### src/rtl/lbuf_dma_scheduler_pkg.sv
// Shared FSM encodings, geometry defaults and sizing helper for the linebuffer DMA scheduler.
// No logic; latency and backpressure are properties of the modules that import it.
// States are plain localparams so legacy code can compare against raw encodings.
package lbuf_dma_scheduler_pkg;

  typedef logic [1:0] fsm_state_t;

  localparam fsm_state_t ST_IDLE   = 2'd0;
  localparam fsm_state_t ST_ACTIVE = 2'd1;
  localparam fsm_state_t ST_DRAIN  = 2'd2;

  localparam int DEF_WORDS_PER_LINE  = 480;
  localparam int DEF_LINES_PER_FRAME = 1080;

  function automatic int clog2(input int n);
    int r;
    r = 0;
    while ((1 << r) < n) r++;
    return r;
  endfunction

endpackage

### src/rtl/lbuf_bank_ring.sv
// Bank ring: write/read pointers, occupancy and the line number held in each filled bank.
// Latency: push/pop take effect at the next pclk edge; read-side tag follows the read pointer.
// Backpressure: caller only pushes when not full or popping in the same cycle, and pops when non-empty.
module lbuf_bank_ring
  import lbuf_dma_scheduler_pkg::*;
#(
  parameter int NUM_BANKS = 2,
  parameter int LINE_W    = 12,
  parameter int PTR_W     = clog2(NUM_BANKS)
) (
  input  logic              pclk,
  input  logic              reset_n,
  input  logic              clear,
  input  logic              push,
  input  logic              pop,
  input  logic [LINE_W-1:0] push_tag,
  output logic [PTR_W-1:0]  wr_ptr,
  output logic [PTR_W-1:0]  rd_ptr,
  output logic [PTR_W:0]    occupancy,
  output logic [PTR_W:0]    occ_nxt,
  output logic [LINE_W-1:0] rd_tag,
  output logic              empty,
  output logic              full
);

  logic [LINE_W-1:0] tags [NUM_BANKS];

  assign empty  = (occupancy == '0);
  assign full   = (occupancy == (PTR_W+1)'(NUM_BANKS));
  assign rd_tag = tags[rd_ptr];

  // Simultaneous push and pop leaves occupancy unchanged, which is what lets a full ring accept.
  always_comb begin
    occ_nxt = occupancy;
    if (clear)
      occ_nxt = '0;
    else if (push && !pop)
      occ_nxt = occupancy + 1'b1;
    else if (pop && !push)
      occ_nxt = occupancy - 1'b1;
  end

  always_ff @(posedge pclk or negedge reset_n) begin
    if (!reset_n) begin
      wr_ptr    <= '0;
      rd_ptr    <= '0;
      occupancy <= '0;
      for (int i = 0; i < NUM_BANKS; i++) tags[i] <= '0;
    end else begin
      occupancy <= occ_nxt;
      if (clear) begin
        wr_ptr <= '0;
        rd_ptr <= '0;
      end else begin
        if (push) begin
          tags[wr_ptr] <= push_tag;
          wr_ptr       <= wr_ptr + 1'b1;
        end
        if (pop) rd_ptr <= rd_ptr + 1'b1;
      end
    end
  end

endmodule

### src/rtl/lbuf_dma_scheduler.sv
// Linebuffer bank scheduler between pixel capture and PS DMA; frame FSM, irqs, overflow; LBUF_STATS_EN adds drop/peak stats.
// Latency: line_end -> line_irq/dma_req one cycle; last drain ack -> frame_irq one cycle once in DRAIN.
// Backpressure: wr_enable drops when all banks are filled; a line_end with no free bank is dropped and flagged.
module lbuf_dma_scheduler
  import lbuf_dma_scheduler_pkg::*;
#(
  parameter int NUM_BANKS       = 2,
  parameter int ADDRESS_WIDTH   = 32,
  parameter int WORDS_PER_LINE  = DEF_WORDS_PER_LINE,
  parameter int LINES_PER_FRAME = DEF_LINES_PER_FRAME,
  parameter int LINE_W          = 12
) (
  input  logic                     pclk,
  input  logic                     reset_n,
  input  logic                     vsync,
  input  logic                     line_end,
  output logic                     wr_enable,
  output logic [ADDRESS_WIDTH-1:0] wr_base,
  output logic                     dma_req,
  output logic [ADDRESS_WIDTH-1:0] dma_base,
  output logic [LINE_W-1:0]        dma_line,
  input  logic                     dma_ack,
  output logic                     line_irq,
  output logic                     frame_irq,
  output logic                     overflow,
  output logic [15:0]              drop_count,
  output logic [3:0]               max_occ
);

  localparam int                PTR_W     = clog2(NUM_BANKS);
  localparam logic [PTR_W:0]    OCC_FULL  = (PTR_W+1)'(NUM_BANKS);
  localparam logic [PTR_W:0]    OCC_ONE   = (PTR_W+1)'(1);
  localparam logic [LINE_W-1:0] LINE_LAST = LINE_W'(LINES_PER_FRAME);

  fsm_state_t        state;
  fsm_state_t        state_nxt;
  logic              vsync_q;
  logic              vsync_q2;
  logic              frame_start;
  logic              frame_done;
  logic              line_take;
  logic              pop_ok;
  logic              accept;
  logic              drop;
  logic              drain_done;
  logic [LINE_W-1:0] line_cnt;
  logic [PTR_W-1:0]  wr_ptr;
  logic [PTR_W-1:0]  rd_ptr;
  logic [PTR_W:0]    occupancy;
  logic [PTR_W:0]    occ_nxt;
  logic              empty;
  logic              full;

  // Bank bases are elaboration-time constants, so address generation is a small mux.
  logic [ADDRESS_WIDTH-1:0] base_lut [NUM_BANKS];
  for (genvar g = 0; g < NUM_BANKS; g++) begin : gen_base
    assign base_lut[g] = ADDRESS_WIDTH'(g * WORDS_PER_LINE);
  end

  assign frame_start = vsync_q & ~vsync_q2;
  assign frame_done  = (line_cnt == LINE_LAST);
  assign line_take   = (state == ST_ACTIVE) && line_end && !frame_done && !frame_start;
  assign pop_ok      = dma_ack && !empty;
  assign accept      = line_take && (!full || pop_ok);
  assign drop        = line_take && !accept;
  assign drain_done  = (occupancy == '0) || ((occupancy == OCC_ONE) && pop_ok);

  assign dma_req  = !empty;
  assign wr_base  = base_lut[wr_ptr];
  assign dma_base = base_lut[rd_ptr];

  lbuf_bank_ring #(
    .NUM_BANKS (NUM_BANKS),
    .LINE_W    (LINE_W),
    .PTR_W     (PTR_W)
  ) u_ring (
    .pclk      (pclk),
    .reset_n   (reset_n),
    .clear     (frame_start),
    .push      (accept),
    .pop       (pop_ok),
    .push_tag  (line_cnt),
    .wr_ptr    (wr_ptr),
    .rd_ptr    (rd_ptr),
    .occupancy (occupancy),
    .occ_nxt   (occ_nxt),
    .rd_tag    (dma_line),
    .empty     (empty),
    .full      (full)
  );

  always_comb begin
    state_nxt = state;
    if (frame_start) begin
      state_nxt = ST_ACTIVE;
    end else begin
      case (state)
        ST_IDLE:   state_nxt = ST_IDLE;
        ST_ACTIVE: if (frame_done) state_nxt = ST_DRAIN;
        ST_DRAIN:  if (drain_done) state_nxt = ST_IDLE;
        default:   state_nxt = ST_IDLE;
      endcase
    end
  end

  always_ff @(posedge pclk or negedge reset_n) begin
    if (!reset_n) begin
      vsync_q   <= 1'b0;
      vsync_q2  <= 1'b0;
      state     <= ST_IDLE;
      line_cnt  <= '0;
      line_irq  <= 1'b0;
      frame_irq <= 1'b0;
      overflow  <= 1'b0;
      wr_enable <= 1'b0;
    end else begin
      vsync_q   <= vsync;
      vsync_q2  <= vsync_q;
      state     <= state_nxt;
      line_irq  <= accept;
      frame_irq <= !frame_start && (state == ST_DRAIN) && drain_done;
      wr_enable <= (state_nxt == ST_ACTIVE) && (occ_nxt < OCC_FULL);
      if (frame_start) begin
        line_cnt <= '0;
        overflow <= 1'b0;
      end else begin
        // Dropped lines still count so the frame ends on schedule.
        if (line_take && (line_cnt != '1)) line_cnt <= line_cnt + 1'b1;
        if (drop) overflow <= 1'b1;
      end
    end
  end

`ifdef LBUF_STATS_EN
  logic [15:0] drop_cnt_q;
  logic [3:0]  max_occ_q;

  always_ff @(posedge pclk or negedge reset_n) begin
    if (!reset_n) begin
      drop_cnt_q <= '0;
      max_occ_q  <= '0;
    end else if (frame_start) begin
      drop_cnt_q <= '0;
      max_occ_q  <= '0;
    end else begin
      if (drop && (drop_cnt_q != 16'hFFFF)) drop_cnt_q <= drop_cnt_q + 16'd1;
      if (4'(occ_nxt) > max_occ_q) max_occ_q <= 4'(occ_nxt);
    end
  end

  assign drop_count = drop_cnt_q;
  assign max_occ    = max_occ_q;
`else
  assign drop_count = '0;
  assign max_occ    = '0;
`endif

endmodule
### config.mk
export PLATFORM = ihp-sg13g2
export DESIGN_NAME = lbuf_dma_scheduler
export DESIGN_NICKNAME = d
export VERILOG_FILES = /design/src/rtl/lbuf_dma_scheduler_pkg.sv /design/src/rtl/lbuf_bank_ring.sv /design/src/rtl/lbuf_dma_scheduler.sv
export SDC_FILE = /design/constraint.sdc
export NUM_CORES = 1
export LEC_CHECK = 0
export BUFFER_PORTS_ARGS = -buffer_cell sg13g2_buf_2
export CORE_UTILIZATION = 51
export CTS_CLUSTER_DIAMETER = 80
export DETAILED_ROUTE_END_ITERATION = 10
export PLACE_DENSITY = 0.83
export SLEW_MARGIN = 20
export SYNTH_ARGS = -nofsm -noshare
export SYNTH_HDL_FRONTEND = slang
export SYNTH_HIERARCHICAL = 1
export SYNTH_SLANG_ARGS = --single-unit
### constraint.sdc
create_clock -name pclk -period 1.85 [get_ports pclk]
set_input_delay 0.2775 -clock pclk [delete_from_list [all_inputs] [get_ports pclk]]
set_output_delay 0.2775 -clock pclk [all_outputs]
set_load 0.1 [all_outputs]
# ---- Yosys cells after proc, flatten, opt, wreduce, memory -nomap -nowiden
# Cells that the tools add are included.
dict set report word_totals {
  reg_bits 48
  out_inout_bits 101
  wordCells 89
}
dict set report classes {
  addsub 5
  order_cmp 4
  n_eq_ne 7
  n_mux 27
  bitwise 5
  n_reduce_logical 28
}
# cell count
set ops {}
lappend ops {{2-to-1 mux 32 bit} 4}
lappend ops {{2-to-1 mux 12 bit} 6}
lappend ops {{bitwise mux 24 bit} 1}
lappend ops {{2-to-1 mux 9 bit} 2}
lappend ops {{logical AND 1 bit} 14}
lappend ops {{adder 12 x 1 -> 12 bit (second input constant)} 1}
lappend ops {{demux 12 bit (select 1 bit)} 1}
lappend ops {{== test 12 x 11 -> 1 bit (second input constant)} 1}
lappend ops {{2-to-1 mux 2 bit} 6}
lappend ops {{inequality test 12 bit (second input constant)} 1}
lappend ops {{nonzero test 2 bit} 4}
lappend ops {{== test 2 x 1 -> 1 bit (second input constant)} 3}
lappend ops {{logical NOT 1 bit} 6}
lappend ops {{2-to-1 mux 1 bit} 6}
lappend ops {{== test 2 bit (second input constant)} 2}
lappend ops {{>= comparator 2 bit (second input constant)} 2}
lappend ops {{NOT 1 -> 2 bit} 2}
lappend ops {{case mux 2 bit (2 select lines)} 1}
lappend ops {{adder 1 bit (second input constant)} 2}
lappend ops {{adder 2 x 1 -> 2 bit (second input constant)} 1}
lappend ops {{logical NOT 2 bit} 1}
lappend ops {{logical OR 1 bit} 2}
lappend ops {{less-than comparator 2 x 1 -> 1 bit (second input constant)} 1}
lappend ops {{less-than comparator 2 bit (second input constant)} 1}
lappend ops {{4 further kinds} 5}

# ---- Depth between registers and ports, before layout
# Gate-level depths: netlist of the first run.
dict set report depth {
  depth_word 12
  depth_mapped 8
}

# ---- Cells and area by module
# The synthesis of the first run kept the hierarchy.
# module instances cells_per_inst area_per_inst_um2
set modules_own_cells {}
lappend modules_own_cells {lbuf_dma_scheduler 1 186 2398.6}
lappend modules_own_cells {lbuf_bank_ring 1 85 2262.5}

# ---- Least setup slack after synthesis of the first run
# No wires, ideal clock.
dict set report synth_timing {
  path_type {input to register}
  start {input port line_end}
  end {register u_ring/tags[15] (netlist name)}
  arrival_time_ns 1.360
  required_time_ns 1.728
  slack_ns 0.368
  stages 7
  path_buffers 1
  path_cell_list {nand3b_1 > a21o_1 > nor3_1 > inv_1 > nor3_2 > buf_8 > mux2_1}
}
dict set report synth_between {
  elab_chain_len 5
}
# element line_no
set synth_lines {}
lappend synth_lines {{start: declaration} lbuf_dma_scheduler.sv:16} ;# input logic line_end,
lappend synth_lines {{logical AND 1 bit (3 in series)} lbuf_dma_scheduler.sv:62} ;# assign line_take = (state == ST_ACTIVE) && line_end && !frame_done && !frame_start;
lappend synth_lines {{logical AND 1 bit} lbuf_dma_scheduler.sv:64} ;# assign accept = line_take && (!full || pop_ok);
lappend synth_lines {{named net accept} lbuf_dma_scheduler.sv:43} ;# logic accept;
lappend synth_lines {{AND reduction 2 bit (no source line)} -}
lappend synth_lines {{end signal: indexed assignment} lbuf_bank_ring.sv:56} ;# tags[wr_ptr] <= push_tag;
lappend synth_lines {{end: declaration} lbuf_bank_ring.sv:26} ;# logic [LINE_W-1:0] tags [NUM_BANKS];
# The timed path passes the listed nets, and every way through them passes these cells.
# A chain may end at the register's enable or synchronous reset.

# ---- Worst setup path after layout of the first run
dict set report layout_timing {
  start {register line_cnt[3]}
  end {register wr_enable}
}
dict set report layout_between {
  elab_chain_len 12
}
# element line_no
set layout_lines {}
lappend layout_lines {{start: declaration} lbuf_dma_scheduler.sv:46} ;# logic [LINE_W-1:0] line_cnt;
lappend layout_lines {{start signal: assignment} lbuf_dma_scheduler.sv:128} ;# if (line_take && (line_cnt != '1)) line_cnt <= line_cnt + 1'b1;
lappend layout_lines {{== test 12 x 11 -> 1 bit (*)} lbuf_dma_scheduler.sv:61} ;# assign frame_done = (line_cnt == LINE_LAST);
lappend layout_lines {{logical NOT 1 bit (*)} lbuf_dma_scheduler.sv:62}
lappend layout_lines {{logical AND 1 bit (*) (2 in series)} lbuf_dma_scheduler.sv:62}
lappend layout_lines {{logical AND 1 bit (*)} lbuf_dma_scheduler.sv:64}
lappend layout_lines {{named net accept} lbuf_dma_scheduler.sv:43}
lappend layout_lines {{logical NOT 1 bit} lbuf_bank_ring.sv:39} ;# else if (pop && !push)
lappend layout_lines {{logical AND 1 bit} lbuf_bank_ring.sv:39}
lappend layout_lines {{2-to-1 mux 2 bit} lbuf_bank_ring.sv:39}
lappend layout_lines {{2-to-1 mux 2 bit (*)} lbuf_bank_ring.sv:37} ;# else if (push && !pop)
lappend layout_lines {{2-to-1 mux 2 bit (*)} lbuf_bank_ring.sv:35} ;# if (clear)
lappend layout_lines {{named net occ_nxt[1]} lbuf_dma_scheduler.sv:50} ;# logic [PTR_W:0] occ_nxt;
lappend layout_lines {{less-than comparator 2 bit (*)} lbuf_dma_scheduler.sv:122} ;# wr_enable <= (state_nxt == ST_ACTIVE) && (occ_nxt < OCC_FULL);
lappend layout_lines {{logical AND 1 bit (*)} lbuf_dma_scheduler.sv:122}
lappend layout_lines {{end signal: assignment} lbuf_dma_scheduler.sv:122}
lappend layout_lines {{end: declaration} lbuf_dma_scheduler.sv:17} ;# output logic wr_enable,
# Mark *: on every way through the listed nets, which the timed path passes. The rest lies on a longest branch.

==> flow_summary.toml, run 1 <==
[outcome]
outcome = "finished clean"

[cells_and_area]
final_common_cell = "tielo"
final_cell_area_um2 = 5039
area.growth.synth_to_final_pct = 8.097
layout.nets = 318
layout_common_cells = "tielo (76), dfrbpq_1 (48), mux2_1 (37)"
n_antenna_cell = 0
drive_above_1_share = 0.1383
final_core_util = 0.5844

[setup_path]
rr_startpoint = "line_cnt[3]"
path_delay_family = "simple AND/OR/NAND/NOR gates"
critPathLaunchType = "register"
path_buf_inv = 1
max_stage_delay_ps = 270
crit_type = "register to register"
crit_path_frequent_cell = "nor2b_1"
startpoint = "line_cnt[3]"
cp_cell_sequence = "nand3_1 -> nor4_1 -> a21o_1 -> nor3_1 -> buf_1 -> nor2b_1 -> a22oi_1 -> mux2_1 -> nor2b_1"
cp.arrival_ps = 1750
critPathMaxFanout = 7
r2r_slack_ps = 210
slowest_stage = "dfrbpq_1"
worst_setup_path_end_kind = "register"
required_ps = 1960

[routing]
drt-initial-drc-count = 72
wl_metal2_um = 4253
wl_metal3_um = 3530
wl_per_cell_um = 25.34
wirelength_um = 7882
drt_pass1_iterations = 4
antenna_left = 0
dr_wl_metal4_um = 98
num_vias = 1594
drc = 0
vias_per_cell = 5.125

[worst_hold_path]
hold_start = "vsync"
hp-class = "input port to register"

[floorplan]
ios = 106
n_tap_cell = 0
rows = 24
core-area_um2 = 8622
die_w_um = 130.6
initial_utilization = 0.5406
fp.dieArea_um2 = 17060
die_h_um = 130.6

[clocking]
root_buffer = "buf_4"
clk_latency_ps = 230
clk_pin_slew_worst_paths_ps = 50
post_cts_resized = 0
hold_buffers = 0
cts_buffer_depth = 2
post-cts-setup-buffers = 0
cts_tree = "built"
htreeDepth = 3
cts.sinks = 48
cts_made_buffers = 9

[timing]
fin_skew_ps = 6.186
rsz0062_at_grt = "false"
fin_crit_sh = 0.8861
fmax_mhz = 610.1
finalSetupTns_ps = 0
hold_violations = 0
drv_fanout = 0
setup_violations = 0
fin_crit_ps = 1639
fin_ws_ps = 210.8
slew-limit-headroom = 0.9005
worst_pin_slew_ps = 249.6
slew_violations = 0

[placement]
place_ws_ps = 229.1
dpl_cell_area_um2 = 4908
gp_congestion = 0.5957
dp_hpwl_um = 6507
io_buffers = 29

[synthesis]
ys_warn_count = 4
synth_comb_area_leader = "buffers and inverters"
syn_avg_cell_area_um2 = 17.20
synthCells = 271
synth_seq_cells = 48
synth-simple-area-share = 0.1277
ys_seq_area_frac = 0.5045
netlist_area_um2 = 4661
synth_compound_area_frac = 0.02606
synth_cell_types = 32
synth_xor_area_frac = 0.03426
yosys-mux-area-fraction = 0.1440

[power]
power_density_nw_per_um2 = 667.0
ir_worst_vdd_uv = 4652
power.total_w = 0.003361
leakage_nw = 243.1

[grt]
grt_pass1_wl_um = 12060
grt_max_degree = 9
grt_usage = 0.06320
grt_pass1_vias = 1775
gr-total-overflow = 0
antenna_found_initial = 0

[flow_run]
max-cap-violations = 0
-- state kept, by name, indices dropped and copies added, names as in the netlist --
name              cells
u_ring/tags          24
line_cnt             12
state                 2
u_ring/occupancy      2
frame_irq             1
line_irq              1
overflow              1
u_ring/rd_ptr         1
u_ring/wr_ptr         1
vsync_q               1
vsync_q2              1
wr_enable             1
-- worst reg2reg max path, stage delays in order (launching register included) --
cell and delay, ps:
dfrbpq_1 270, nand3_1 160, nor4_1 220, a21o_1 200
nor3_1 80, buf_1 130, nor2b_1 100, a22oi_1 100
mux2_1 190, nor2b_1 50
-- power breakdown --
group / switching (W) / internal, W
sequential: 0.0000831 / 0.00159
combinational: 0.00100 / 0.000296
clock: 0.000211 / 0.000179
total: 0.00130 / 0.00206
-- cells by family after synthesis --
kind of cell,Yosys count
buf+inv,100
mux,37
other cells,1
xor+xnor,11
compound gates,12
flops,48
simple gates,62
-- final cells by class --
class	count	area, um^2
Multi-Input combinational cell	122	1548
Tie cell	76	551.6
Inverter	10	54.43
Fill cell	466	3583
Clock buffer	9	130.6
Timing Repair Buffer	46	402.8
Sequential cell	48	2351
-- synthesized netlist by cell type --
master    number  share of area
nand4_1        4         0.0093
a221oi_1       1         0.0031
nor2b_1        4         0.0078
xor2_1         5          0.016
nand2b_1       5         0.0097
buf_4          2         0.0062
mux2_1        37           0.14
nor4_2         1         0.0047
nand3_1        7          0.014
buf_8          2          0.010
xnor2_1        6          0.019
a22oi_1        2         0.0047
nor2_2         1         0.0023
inv_1         10          0.012
nor2_1        18          0.028
and4_2         1         0.0035
nor4_1         2         0.0047
and3_1         2         0.0054
or3_1          2         0.0054
and2_1         3         0.0058
nor3_2         1         0.0035
o21ai_1        3         0.0058
nand3b_1       3         0.0082
tielo          1         0.0016
nor3_1         3         0.0058
or2_1          1         0.0019
nand2_1        3         0.0047
buf_1         86           0.13
a21o_1         1         0.0027
a21oi_1        5         0.0097
dfrbpq_1      48           0.50
and4_1         1         0.0031
-- routing by layer --
layer | share of wire | GRT usage | up-vias
Metal5 | 0 | 0 | -
Metal3 | 0.45 | 0.1011 | 26
Metal1 | - | - | 865
Metal2 | 0.54 | 0.1581 | 703
Metal4 | 0.012 | 0.0008221 | 0
-- path summary, 6_finish.rpt --
kind                                to  depth (start not counted)
max                          wr_enable                          9
min                            vsync_q                          1
max reg2reg                  wr_enable                          9
min reg2reg                   vsync_q2                          0
max in group asynchronous  line_cnt[4]                          3
min in group asynchronous     overflow                          1
-- per-stage QoR --
stage | cells | hold WS [ps]
after floorplan | 346 | 193.3
after global placement | 302 | 198.8
after detailed placement | 302 | 202.9
after CTS | 311 | 125.9
after global routing | 311 | 113.6
final | 311 | 134.7
No activity file was read; power rests on OpenSTA's default activity.
==> inputs of run 2 (changes only) <==
--- a/config.mk
+++ b/config.mk
@@ -5,11 +5,13 @@
 export SDC_FILE = /design/constraint.sdc
 export NUM_CORES = 1
 export LEC_CHECK = 0
+export ABC_AREA = 1
 export BUFFER_PORTS_ARGS = -buffer_cell sg13g2_buf_2
 export CORE_UTILIZATION = 51
 export CTS_CLUSTER_DIAMETER = 80
 export DETAILED_ROUTE_END_ITERATION = 10
 export PLACE_DENSITY = 0.83
+export SKIP_CTS_REPAIR_TIMING = 1
 export SLEW_MARGIN = 20
 export SYNTH_ARGS = -nofsm -noshare
 export SYNTH_HDL_FRONTEND = slang
==> flow_summary.toml, run 2 <==
[setup_path]
cp.arrival_ps = 1660
crit_path_frequent_cell = "nand2_1"
cp_cell_sequence = "nand2_1 -> inv_1 -> nand2_1 -> nor2_1 -> nand2_1 -> nand2_1 -> nor2b_1 -> inv_1 -> nor3_1 -> nand3b_1 -> buf_1 -> o21ai_1"
critPathLaunchType = "register"
required_ps = 1950
slowest_stage = "dfrbpq_1"
max_stage_delay_ps = 230
path_delay_family = "simple AND/OR/NAND/NOR gates"
path_buf_inv = 3
critPathMaxFanout = 6
crit_type = "register to register"
worst_setup_path_end_kind = "register"

[power]
p_clk_frac = 0.114
power.total_w = 0.003386
power_switching_w = 0.001359
p_comb_frac = 0.396
seqPwrFrac = 0.490
leakage_nw = 265.9
power.internal_w = 0.002026
netSwitchingFraction = 0.4015
ir_worst_vdd_uv = 7472
power_density_nw_per_um2 = 646.8

[synthesis]
syn_avg_cell_area_um2 = 14.11
netlist_area_um2 = 4855
ys_seq_area_frac = 0.4843
synth.most_common_cell = "buf_1"
netlist.area_leader.share = 0.4843
synth.top_cells.by_count = "buf_1 (87), nand2_1 (53), dfrbpq_1 (48)"
synth_seq_cells = 48
yosys.area.top_type = "dfrbpq_1"
synth_flop_cell = "dfrbpq_1"
synth_cell_types = 24
synthCells = 344
synth.area.top_cells = "dfrbpq_1 (48%), buf_1 (13%), nand2_1 (7.9%)"
ys_warn_count = 4

[routing]
drt-initial-drc-count = 115
drc = 0
vias_per_cell = 4.913
num_vias = 1916
wirelength_um = 8240
wl_per_cell_um = 21.13
drt_pass1_iterations = 4
antenna_left = 0

[cells_and_area]
final_core_util = 0.5713
top_register = "u_ring/tags"
largest_reg_flops = 24
n_antenna_cell = 0
top_regs = "u_ring/tags: 24 flops, line_cnt: 12 flops"
drive_above_1_share = 0.1179
layout_common_cells = "tielo (76), nand2_1 (53), dfrbpq_1 (48)"
final_common_cell = "tielo"
layout.nets = 397
area.growth.synth_to_final_pct = 7.810

[floorplan]
rows = 25
ios = 106
n_tap_cell = 0
core-area_um2 = 9163
fp.dieArea_um2 = 17570
die_h_um = 132.6
initial_utilization = 0.5299
die_w_um = 132.6

[clocking]
cts_made_buffers = 9
cts.sinks = 48
clk_pin_slew_worst_paths_ps = 50
cts_buffer_depth = 2
root_buffer = "buf_4"
htreeDepth = 3
clk_latency_ps = 230
cts_tree = "built"

[grt]
grt_pass1_vias = 1975
grt_max_degree = 9
gr-total-overflow = 0
grt_pass1_wl_um = 12990
antenna_found_initial = 0
grt_usage = 0.06617

[outcome]
outcome = "finished clean"

[placement]
io_buffers = 29
place_ws_ps = 311.3
dp_hpwl_um = 6797
gp_congestion = 0.5586

[timing]
slew-limit-headroom = 0.8595
hold_slack_ps = 133.5
slew_violations = 0
setup_violations = 0
finalSetupTns_ps = 0
fin_crit_ps = 1565
rsz0062_at_grt = "false"
worst_pin_slew_ps = 352.4
fin_crit_sh = 0.8461
fin_ws_ps = 284.8
hold_violations = 0
drv_fanout = 0
fin_skew_ps = 4.936
fmax_mhz = 638.9

[flow_run]
max-cap-violations = 0

[worst_hold_path]
hp-class = "input port to register"
==> run 2: cell types whose count changed after synthesis, sizes merged, moves of 3 or more <==
cell and change:
mux2 -25, inv +23, nor2 +4, xor2 -4, nand3 +10, nor3 +5
buf +4, xnor2 -5, and2 -3, nand2 +53, o21ai +24
==> run 2: metal layers <==
layer / up-vias / global-route usage / wire (um)
Metal1: 1068 / - / -
Metal2: 817 / 0.1736 / 4566
Metal3: 31 / 0.1003 / 3580
Metal4: 0 / 0 / 93
Metal5: - / 0 / 0
==> run 2: cell families (layout without fill, tap and decap cells) <==
family,Yosys count,in the layout,synth area share
buf+inv,127,98,0.1969
simple gates,120,120,0.2029
flops,48,48,0.4843
compound gates,34,34,0.06353
mux,12,12,0.04484
xor+xnor,2,2,0.005979
other cells,1,76,0.001495
==> run 2: final timing paths <==
check,from,end,slack (ps),cells after the start
min,vsync,vsync_q,130,1
max reg2reg,line_cnt[4],u_ring/tags[15],280,12
max in group asynchronous,reset_n,u_ring/tags[18],1070,3
min reg2reg,vsync_q,vsync_q2,210,0
min in group asynchronous,reset_n,vsync_q,250,1
max,line_cnt[4],u_ring/tags[15],280,12
==> run 2: area by class of cell <==
class / instances / area [um^2]
Fill cell: 497 / 3928
Sequential cell: 48 / 2351
Multi-Input combinational cell: 168 / 1540
Tie cell: 76 / 551.6
Timing Repair Buffer: 56 / 468.1
Inverter: 33 / 192.3
Clock buffer: 9 / 130.6
==> run 2: stage by stage <==
stage | instances | cell area [um^2]
2_1_floorplan | 419 | 5400
3_3_place_gp | 381 | 5104
3_5_place_dp | 381 | 5104
4_1_cts | 390 | 5235
5_1_grt | 390 | 5235
6_report | 390 | 5235
==> run 2: power groups by stage <==
stage	sequential, W	clock [W]	combinational, W
after floorplan	0.00175	0	0.00113
after global placement	0.00167	0	0.00132
final	0.00166	0.000386	0.00134
after global routing	0.00167	0.000427	0.00141
after detailed placement	0.00168	0	0.00134
after CTS	0.00166	0.000397	0.00134
==> inputs of run 3 (changes only) <==
--- a/config.mk
+++ b/config.mk
@@ -7,10 +7,10 @@
 export LEC_CHECK = 0
 export ABC_AREA = 1
 export BUFFER_PORTS_ARGS = -buffer_cell sg13g2_buf_2
-export CORE_UTILIZATION = 51
+export CORE_UTILIZATION = 46
 export CTS_CLUSTER_DIAMETER = 80
 export DETAILED_ROUTE_END_ITERATION = 10
-export PLACE_DENSITY = 0.83
+export PLACE_DENSITY = 0.79
 export SKIP_CTS_REPAIR_TIMING = 1
 export SLEW_MARGIN = 20
 export SYNTH_ARGS = -nofsm -noshare
==> constraint.sdc (replaced) <==
create_clock -name pclk -period 1.3 [get_ports pclk]
set_input_delay 0.195 -clock pclk [delete_from_list [all_inputs] [get_ports pclk]]
set_output_delay 0.195 -clock pclk [all_outputs]
set_load 0.1 [all_outputs]
==> flow_summary.toml, run 3 (same netlist as run 2, synthesis figures left out) <==
[clocking]
clk_latency_ps = 230
cts_buffer_depth = 2
htreeDepth = 3
cts_tree = "built"
root_buffer = "buf_4"
cts_made_buffers = 9
cts.sinks = 48
clk_pin_slew_worst_paths_ps = 50

[setup_path]
required_ps = 1410
worst_setup_path_end_kind = "register"
cp.arrival_ps = 1390
critPathLaunchType = "register"
critPathMaxFanout = 4
crit_type = "register to register"

[power]
netSwitchingFraction = 0.3932
power_density_nw_per_um2 = 869.4
ir_worst_vdd_uv = 13460
power_switching_w = 0.001966
p_clk_frac = 0.127
leakage_nw = 294.8
seqPwrFrac = 0.471
p_comb_frac = 0.402
power.total_w = 0.004999
power.internal_w = 0.003033

[cells_and_area]
final_cell_area_um2 = 5750
fillCellCount = 564
drive_above_1_share = 0.1981
layout_common_cells = "tielo (76), nand2_1 (46), buf_1 (46)"
area.growth.synth_to_final_pct = 18.42
n_antenna_cell = 0
largest_reg_flops = 24
final_common_cell = "tielo"
layout.nets = 429
top_register = "u_ring/tags"
top_regs = "u_ring/tags: 24 flops, line_cnt: 12 flops"
final_core_util = 0.5722

[routing]
drt-initial-drc-count = 145
wl_per_cell_um = 20.55
num_vias = 2059
vias_per_cell = 4.800
wirelength_um = 8815
antenna_left = 0
drc = 0
drt_pass1_iterations = 4

[placement]
io_buffers = 29
dp_hpwl_um = 7104
gp_congestion = 0.5581
place_ws_ps = -11.19
dpl_cell_area_um2 = 5358

[grt]
grt_pass1_vias = 2121
grt_max_degree = 9
antenna_found_initial = 0
gr-total-overflow = 0
grt_usage = 0.06234
grt_pass1_wl_um = 13510

[timing]
fin_ws_ps = 16.30
slew-limit-headroom = 0.9058
hold_violations = 0
setup_violations = 0
hold_slack_ps = 49.80
slew_violations = 0
fin_crit_sh = 0.9875
fin_skew_ps = 7.722
drv_fanout = 0
fmax_mhz = 779.0
fin_crit_ps = 1284
rsz0062_at_grt = "true"
worst_pin_slew_ps = 236.3

[flow_run]
max-cap-violations = 0

[floorplan]
rows = 26
die_h_um = 137.7
die_w_um = 137.7
core-area_um2 = 10050
fp.dieArea_um2 = 18970
n_tap_cell = 0
initial_utilization = 0.4832
ios = 106

[outcome]
outcome = "finished clean"

[worst_hold_path]
hp-class = "input port to register"
## run 3: cell types whose count changed in the layout (fill, tap and decap cells not counted), sizes merged
cell / delta
buf: +39
## run 3: area by class of cell
class                   count  area, um^2  area share
repair buffers             88       858.2      0.1493
clock buffers              16       181.4     0.03156
tie cells                  76       551.6     0.09593
flip-flops and latches     48        2361      0.4105
inverters                  33       203.2     0.03534
multi-input cells         168        1595      0.2774
## run 3: worst paths after layout
path,cells past startpoint,endpoint,start,slack [ps]
worst max-delay path,10,line_cnt[1],line_cnt[1],20
worst min-delay path,1,vsync_q,vsync,50
worst max register to register,10,line_cnt[1],line_cnt[1],20
worst min register to register,0,vsync_q2,vsync_q,210
max in group asynchronous,3,u_ring/tags[8],reset_n,660
min in group asynchronous,1,line_cnt[8],reset_n,220
## run 3: power groups by stage
stage               logic [W]  registers, W  clock network (W)
floorplan             0.00161       0.00249                  0
global route          0.00210       0.00237           0.000710
finish                0.00201       0.00235           0.000637
CTS                   0.00196       0.00235           0.000654
detailed placement    0.00195       0.00238                  0
global placement      0.00194       0.00237                  0
## run 3: metal layers
metal   track usage  wire length [um]  vias to the layer above
Metal5            0                 0                        -
Metal4            0               281                        0
Metal3       0.1001              3954                       56
Metal2       0.1560              4579                      867
Metal1            -                 -                     1136
## run 3: critical path, cell delays in order (launching register included)
cell      delay [ps]
dfrbpq_1         190
buf_2             90
nand2_2           70
nor3_2           120
nand3_1          140
nor3_2           120
nand3_1          130
nand2_2           90
buf_2            100
nand3_1           80
nand2_1           40
## run 3: stage by stage
stage                     std cells  setup TNS (ps)
after floorplan                 419               0
after global placement          403               0
after detailed placement        403          -45.52
after CTS                       419          -395.9
after global routing            429           -1377
final                           429               0
